### src/rtl/inst_writeback.sv
// inst_writeback: write-back stage downstream of execute.
// Holds each executed instruction for MEM_LAT cycles so that loads line up
// with the registered data-memory read data, then retires it into the
// register-file write port, the flag register and the retired counter.
// Also provides forwarding data and a load-use hazard signal to decode.
module inst_writeback #(
    parameter int MEM_LAT = 2,
    parameter int REG_AW  = 5
) (
    input  logic              clk,
    input  logic              rst,
    input  logic              valid_in,
    input  logic              rw,
    input  logic              md,
    input  logic              fw,
    input  logic [REG_AW-1:0] dr,
    input  logic [31:0]       fout,
    input  logic [31:0]       memout,
    input  logic              v_in,
    input  logic              c_in,
    input  logic              n_in,
    input  logic              z_in,
    input  logic [REG_AW-1:0] sa,
    input  logic [REG_AW-1:0] sb,
    output logic              rf_we,
    output logic [REG_AW-1:0] rf_waddr,
    output logic [31:0]       rf_wdata,
    output logic [3:0]        flags,
    output logic              fwd_a_hit,
    output logic              fwd_b_hit,
    output logic [31:0]       fwd_a_data,
    output logic [31:0]       fwd_b_data,
    output logic              load_hazard,
    output logic [31:0]       retired
);

    // Index 0 is the newest entry, TAIL the oldest (the one about to retire).
    localparam int TAIL = MEM_LAT - 1;

    // Forwarding lookup result layout: {hit, hazard, data[31:0]}.
    // Walks the in-flight entries newest first, then the retiring register;
    // the first destination match decides. A pending load reports a hazard
    // instead of a hit. Register 0 never matches.
    function automatic logic [33:0] fwd_lookup(
        input logic [REG_AW-1:0]              src,
        input logic [MEM_LAT-1:0]             live,
        input logic [MEM_LAT-1:0]             is_load,
        input logic [MEM_LAT-1:0][REG_AW-1:0] dst,
        input logic [MEM_LAT-1:0][31:0]       data,
        input logic                           ret_we,
        input logic [REG_AW-1:0]              ret_addr,
        input logic [31:0]                    ret_data
    );
        logic [33:0] res;
        logic        found;
        res   = 34'd0;
        found = 1'b0;
        if (src != {REG_AW{1'b0}}) begin
            for (int i = 0; i < MEM_LAT; i++) begin
                if (!found && live[i] && (dst[i] == src)) begin
                    found = 1'b1;
                    if (is_load[i]) begin
                        res = {1'b0, 1'b1, 32'd0};
                    end else begin
                        res = {1'b1, 1'b0, data[i]};
                    end
                end
            end
            if (!found && ret_we && (ret_addr == src)) begin
                res = {1'b1, 1'b0, ret_data};
            end
        end
        return res;
    endfunction

    // Pipeline storage
    logic [MEM_LAT-1:0]             valid_r;
    logic [MEM_LAT-1:0]             rw_r;
    logic [MEM_LAT-1:0]             md_r;
    logic [MEM_LAT-1:0]             fw_r;
    logic [MEM_LAT-1:0][REG_AW-1:0] dr_r;
    logic [MEM_LAT-1:0][31:0]       fout_r;
    logic [MEM_LAT-1:0][3:0]        vcnz_r;

    // Retirement registers
    logic              rf_we_r;
    logic [REG_AW-1:0] rf_waddr_r;
    logic [31:0]       rf_wdata_r;
    logic [3:0]        flags_r;
    logic [31:0]       retired_r;

    // Combinational helpers
    logic              rw_eff_s;
    logic [MEM_LAT-1:0] live_s;
    logic [31:0]       ret_data_s;
    logic              tail_wr_s;
    logic              tail_fw_s;
    logic [33:0]       fwd_a_s;
    logic [33:0]       fwd_b_s;

    // Register-0 writes are dropped at capture so nothing downstream sees them.
    always_comb begin
        rw_eff_s = 1'b0;
        if (dr != {REG_AW{1'b0}}) begin
            rw_eff_s = rw;
        end else begin
            rw_eff_s = 1'b0;
        end
    end

    // Shift the instruction pipeline by one stage every cycle.
    always_ff @(posedge clk) begin
        if (rst) begin
            valid_r <= {MEM_LAT{1'b0}};
            rw_r    <= {MEM_LAT{1'b0}};
            md_r    <= {MEM_LAT{1'b0}};
            fw_r    <= {MEM_LAT{1'b0}};
            dr_r    <= {(MEM_LAT*REG_AW){1'b0}};
            fout_r  <= {(MEM_LAT*32){1'b0}};
            vcnz_r  <= {(MEM_LAT*4){1'b0}};
        end else begin
            valid_r[0] <= valid_in;
            rw_r[0]    <= rw_eff_s;
            md_r[0]    <= md;
            fw_r[0]    <= fw;
            dr_r[0]    <= dr;
            fout_r[0]  <= fout;
            vcnz_r[0]  <= {v_in, c_in, n_in, z_in};
            for (int i = 1; i < MEM_LAT; i++) begin
                valid_r[i] <= valid_r[i-1];
                rw_r[i]    <= rw_r[i-1];
                md_r[i]    <= md_r[i-1];
                fw_r[i]    <= fw_r[i-1];
                dr_r[i]    <= dr_r[i-1];
                fout_r[i]  <= fout_r[i-1];
                vcnz_r[i]  <= vcnz_r[i-1];
            end
        end
    end

    // Tail decode: a load takes memout as it stands this cycle, else its fout.
    always_comb begin
        tail_wr_s = valid_r[TAIL] & rw_r[TAIL];
        tail_fw_s = valid_r[TAIL] & fw_r[TAIL];
        if (md_r[TAIL]) begin
            ret_data_s = memout;
        end else begin
            ret_data_s = fout_r[TAIL];
        end
    end

    // Retire the tail entry into the write port, flags and retired counter.
    always_ff @(posedge clk) begin
        if (rst) begin
            rf_we_r    <= 1'b0;
            rf_waddr_r <= {REG_AW{1'b0}};
            rf_wdata_r <= 32'd0;
            flags_r    <= 4'b0000;
            retired_r  <= 32'd0;
        end else begin
            rf_we_r <= tail_wr_s;
            if (tail_wr_s) begin
                rf_waddr_r <= dr_r[TAIL];
                rf_wdata_r <= ret_data_s;
            end
            if (tail_fw_s) begin
                flags_r <= vcnz_r[TAIL];
            end
            if (valid_r[TAIL]) begin
                retired_r <= retired_r + 32'd1;
            end
        end
    end

    // Forwarding search for both decode source operands.
    always_comb begin
        live_s  = valid_r & rw_r;
        fwd_a_s = fwd_lookup(sa, live_s, md_r, dr_r, fout_r,
                             rf_we_r, rf_waddr_r, rf_wdata_r);
        fwd_b_s = fwd_lookup(sb, live_s, md_r, dr_r, fout_r,
                             rf_we_r, rf_waddr_r, rf_wdata_r);
    end

    assign rf_we       = rf_we_r;
    assign rf_waddr    = rf_waddr_r;
    assign rf_wdata    = rf_wdata_r;
    assign flags       = flags_r;
    assign retired     = retired_r;
    assign fwd_a_hit   = fwd_a_s[33];
    assign fwd_b_hit   = fwd_b_s[33];
    assign fwd_a_data  = fwd_a_s[31:0];
    assign fwd_b_data  = fwd_b_s[31:0];
    assign load_hazard = fwd_a_s[32] | fwd_b_s[32];

endmodule

### config.mk
export PLATFORM = ihp-sg13g2
export DESIGN_NAME = inst_writeback
export DESIGN_NICKNAME = d
export VERILOG_FILES = /design/src/rtl/inst_writeback.sv
export SDC_FILE = /design/constraint.sdc
export NUM_CORES = 1
export LEC_CHECK = 0
export BUFFER_PORTS_ARGS = -buffer_cell sg13g2_buf_2
export CAP_MARGIN = 25
export CORE_ASPECT_RATIO = 1.75
export CORE_MARGIN = 18
export CORE_UTILIZATION = 55
export DETAILED_ROUTE_END_ITERATION = 7
export PLACE_DENSITY = 0.82
export SLEW_MARGIN = 20
export SYNTH_ARGS = -nofsm -noshare
export SYNTH_HDL_FRONTEND = slang
export SYNTH_SLANG_ARGS = --single-unit
### constraint.sdc
create_clock -name clk -period 2.1 [get_ports clk]
set_clock_uncertainty 0.1 [all_clocks]
set_input_delay 0 -clock clk [delete_from_list [all_inputs] [get_ports clk]]
set_output_delay 0 -clock clk [all_outputs]
set_load 0.005 [all_outputs]
Word-level counts from Yosys, hierarchy flattened
Index checks and enable logic that the tools add are counted.
Word-level totals
  bits of input ports: 89
  bits in registers: 164
Cells by class
  mux-type cells: 19
  add/sub/neg operators: 1
  equal/unequal tests: 6
  reduce and logical (&&, ||, !) cells: 18
  bitwise gates (word level): 5
Operators by type and width (count)
  $mux W34: 10
  $add A32 B1 Y32 const B: 1
  $mux W32: 1
  $eq A5 B5 Y1: 6
  $reduce_bool A5 Y1: 3
  $logic_and A1 B1 Y1: 10
  $mux W1: 8
  $logic_not A1 Y1: 4
  $and A1 B1 Y1: 2
  $and A2 B2 Y2: 1
  $reduce_or A2 Y1: 1
  $not A1 Y1: 1
  $or A1 B1 Y1: 1

Depth between registers and ports, before layout
  depth in word-level cells: 15
  depth in mapped cells: 9

Worst setup path before layout
Ideal clock, no wire load.
  path type: reg-to-reg
  from: reg retired_r[10], in the netlist retired[10]
  to: reg retired_r[21], in the netlist retired[21]
  path buffers: 1
  cell stages (with the launch flop): 8
  period minus slack after synthesis: 1.437 ns
  setup time: 0.120 ns
  slack: 0.663 ns
  data arrival time: 1.217 ns
  path through: dfrbpq_1 -> and4_1 -> buf_8 -> nand4_1 -> nor3_2 -> nand4_1 -> xor2_1 -> nor2_2
On the way
  word-level cells in the longest chain between the ends: 1
Ends and longest elaborated chain
  start, declared: line 90  | logic [31:0] retired_r;
  start signal, assigned: line 170  | retired_r <= retired_r + 32'd1;
  $add A32 B1 Y32: line 170
No other way between the ends.
A chain may end at the register's enable or synchronous reset.

Worst setup path after layout
  from: reg dr_r[3] in the netlist's numbering
  to: out fwd_a_data[27]
On the way
  word-level cells in the longest chain between the ends: 14
  elaborated cells on any way between the ends: 16
  those cells by class: eq/ne (1); mux (8); reduce/logical (7)
Ends and longest elaborated chain
  start, declared: line 81  | logic [MEM_LAT-1:0][REG_AW-1:0] dr_r;
  start signal, assigned: line 118  | dr_r <= {(MEM_LAT*REG_AW){1'b0}};
  start signal, assigned by index: line 134  | dr_r[i] <= dr_r[i-1];
  $eq A5 B5 Y1 (*): line 60  | if (!found && live[i] && (dst[i] == src)) begin
  $logic_and A1 B1 Y1 (*): line 60
  $mux W1: line 60
  $mux W1: line 58  | if (src != {REG_AW{1'b0}}) begin
  $logic_not A1 Y1: line 60
  $logic_and A1 B1 Y1 (2 in series): line 60
  $mux W1: line 60
  $mux W1: line 58
  $logic_not A1 Y1: line 69  | if (!found && ret_we && (ret_addr == src)) begin
  $logic_and A1 B1 Y1 (2 in series): line 69
  $mux W34 (*): line 69
  $mux W34 (*): line 58
  end, declared: line 31  | output logic [31:0] fwd_a_data,
Every way passes the cells marked *; elsewhere a longest branch is shown, timed or not. The select of a mux whose other input is x is not followed.

==> out/metrics.yaml <==
cts_sinks: 164
yosysTopAreaCell: "dfrbpq_1"
gp_congestion: 0.605
drtAntennaViolNets: 0
vias: 8851
synthCells: 949
drv_slew: 0
drtIter0Drc: 646
clockRootBuffer: "buf_8"
clock_path_buffers: 3
startpoint: "dr_r[3]"
cts_tree: "built"
n_tap_cell: 0
avgSynthCellArea_um2: 16.7
area_delta_synth_final_pct: 41.0
cts_made_buffers: 49
critPathArrivalTime_ns: 1.86
io_buffers: 229
crit_cells: 8
critPathCaptureType: "output port"
cp_top_family: "buffers and inverters"
multiInputGateArea_um2: 7110
path_buf_inv: 3
clk_latency_ns: 0.36
tns_ns: 0
antenna_found_initial: 0
post_drt_wl_per_cell_um: 27.9
seqCellArea_um2: 8030
fp.dieArea_um2: 42800
yosys_warnings: 1
seq_area_frac_synth_pct: 50.7
fmaxAchievable_mhz: 509
die_h_um: 261
timing.slew.headroom_pct: 85.8
grt_max_degree: 17
final.min_clock_period_ns: 1.96
drive_gt1_share_pct: 20.9
outcome: "complete, but fails checks"
synth_top_area_share_pct: 50.7
final_hold_viol_count: 0
cp.required_ns: 2.00
routed_wl_mm: 42.1
cp_slowest_stage_delay_ns: 0.23
die_w_um: 164
gr-usage-all-layers_pct: 13.1
nFillCells: 1117
stdcell_area_um2: 22400
setup_viol: 0
hold_class: "input pin to flip-flop"
dp_hpwl_mm: 30.6
post-route-drc-count: 0
reg2reg_to: "retired[26]"
start_util_pct: 55.7
crit_top_cell: "buf_1"
violations: "fanout limit"
peakVddDrop_mv: 5.40
drv_fanout: 1
r2r-start: "retired[10]"
fin_cells: 1509
critPathMaxFanout: 8
core_um2: 28500
vias_per_cell: 5.87
nNetsFinal: 1596
start_kind: "flip-flop"
rows: 59
criticalPathCategory: "flip-flop to output port"
mostFrequentLayoutCells: "buf_2, dfrbpq_1, tiehi"
final_common_cell: "buf_2"
first_pass_iters: 5
clkTransAtPathRegs_ns: 0.03
endpoint: "fwd_a_data[27]"
ys_ff_latch: 164
n_antenna_cell: 0
cellPowerDensity_nw_per_um2: 362
grt_pass1_wl_mm: 63.5
syn_area_um2: 15900
placed_cells: 1362
fin_crit_sh_pct: 93.5
p_leak_nw: 563
synth_area_leaders: "dfrbpq_1, nor2b_1, nand2_1"
cts_max_level: 5
placed_cell_area_um2: 19300
rrSetupSlack_ns: 0.42
pin_count: 230
holdWs_ns: 0.0624
drv_cap: 0
cp_cell_sequence: "xnor2_1 -> nand3_1 -> nor3_2 -> buf_1 -> buf_1 -> a22oi_1 -> a221oi_1 -> buf_2"
grt_pass1_vias: 8760
worstMarginPinSlew_ns: 0.355
grt_overflow: 0
rr_worst_depth: 6
rsz0062_at_grt: "no"
crit_slowest_cell: "dfrbpq_1"
synthDistinctLibCells: 34
-- synth_stat cells (all sizes together) --
cell,number
or3,2
nor4,6
or4,1
nand4,11
xor2,37
dfrbpq,164
nor2b,123
nor3,11
nand2b,3
and3,34
and2,9
a221oi,31
buf,85
a21oi,73
nor2,72
o21ai,39
and4,5
xnor2,25
mux2,30
a22oi,58
tiehi,1
nand3,16
or2,2
nand2,99
a21o,3
inv,9
-- through the flow --
stage	util, %	setup WS, ns	total power, mW
2_1_floorplan	-	0.663	4.55
3_3_place_gp	67.7	0.314	4.67
3_5_place_dp	67.7	0.316	4.68
4_1_cts	78.2	0.0136	8.10
5_1_grt	78.5	0.00227	8.30
6_report	78.5	0.136	8.09
-- what timing repair did --
item | in CTS | in global routing
hold endpoints to repair | 98 | 0
endpoints found under the setup margin | 9 | 47
resized for setup | 2 | 9
hold buffers | 89 | 0
pin swaps | 1 | 3
setup buffers | 2 | 3
-- tightest hold or removal path, cell delays in order --
cell and delay, ns:
dlygate4sd3_1 0.36, buf_2 0.07, nor2b_1 0.06
-- worst min path at each step --
stage	startpoint	endpoint	slack, ns	cells after the start
after CTS	z_in	vcnz_r[0]	0.03	3
after global placement	fout[13]	fout_r[13]	0.05	2
after floorplan	rw	rw_r[0]	-0.01	2
after detailed placement	fout[13]	fout_r[13]	0.05	2
final	fout[14]	fout_r[14]	0.06	3
after global routing	v_in	vcnz_r[3]	0.03	3
-- report_power, final --
group | internal, mW | switching [mW] | total (mW)
registers | 4.32 | 0.0411 | 4.36
logic | 0.215 | 0.190 | 0.405
clock network | 2.26 | 1.06 | 3.32
total | 6.80 | 1.29 | 8.09
-- registers in the layout, summed over array words and instances, names as in the netlist, 2 cells and up --
signal and cells:
md_r 2, retired 32, valid_r 2, rf_wdata 32
rw_r 2, flags 4, fout_r 64, fw_r 2
vcnz_r 8, rf_waddr 5, dr_r 10
-- cell families after synthesis --
logic type	after synthesis	share of synthesized area, %
AO/OA/AOI/OAI	204	13.5
XOR/XNOR	62	5.68
buffers and inverters	94	4.66
flip-flops	164	50.7
multiplexers	30	3.43
other	1	0.0458
AND/OR/NAND/NOR	394	22.0
-- area by class of cell --
cell class | count | area share, %
Timing Repair Buffer | 429 | 19.9
Sequential cell | 164 | 35.9
Clock inverter | 4 | 0.0974
Tie cell | 164 | 5.32
Clock buffer | 49 | 6.73
Inverter | 9 | 0.219
Multi-Input combinational cell | 690 | 31.8
-- layer usage --
metal   routed length (um)  GRT usage (%)  vias to the layer above
Metal1                   -              -                     4362
Metal3               16900           18.2                      491
Metal5                   0              0                        -
Metal2               21900           34.7                     3998
Metal4                3300          0.980                        0
No activity file was read; power rests on OpenSTA's default activity.
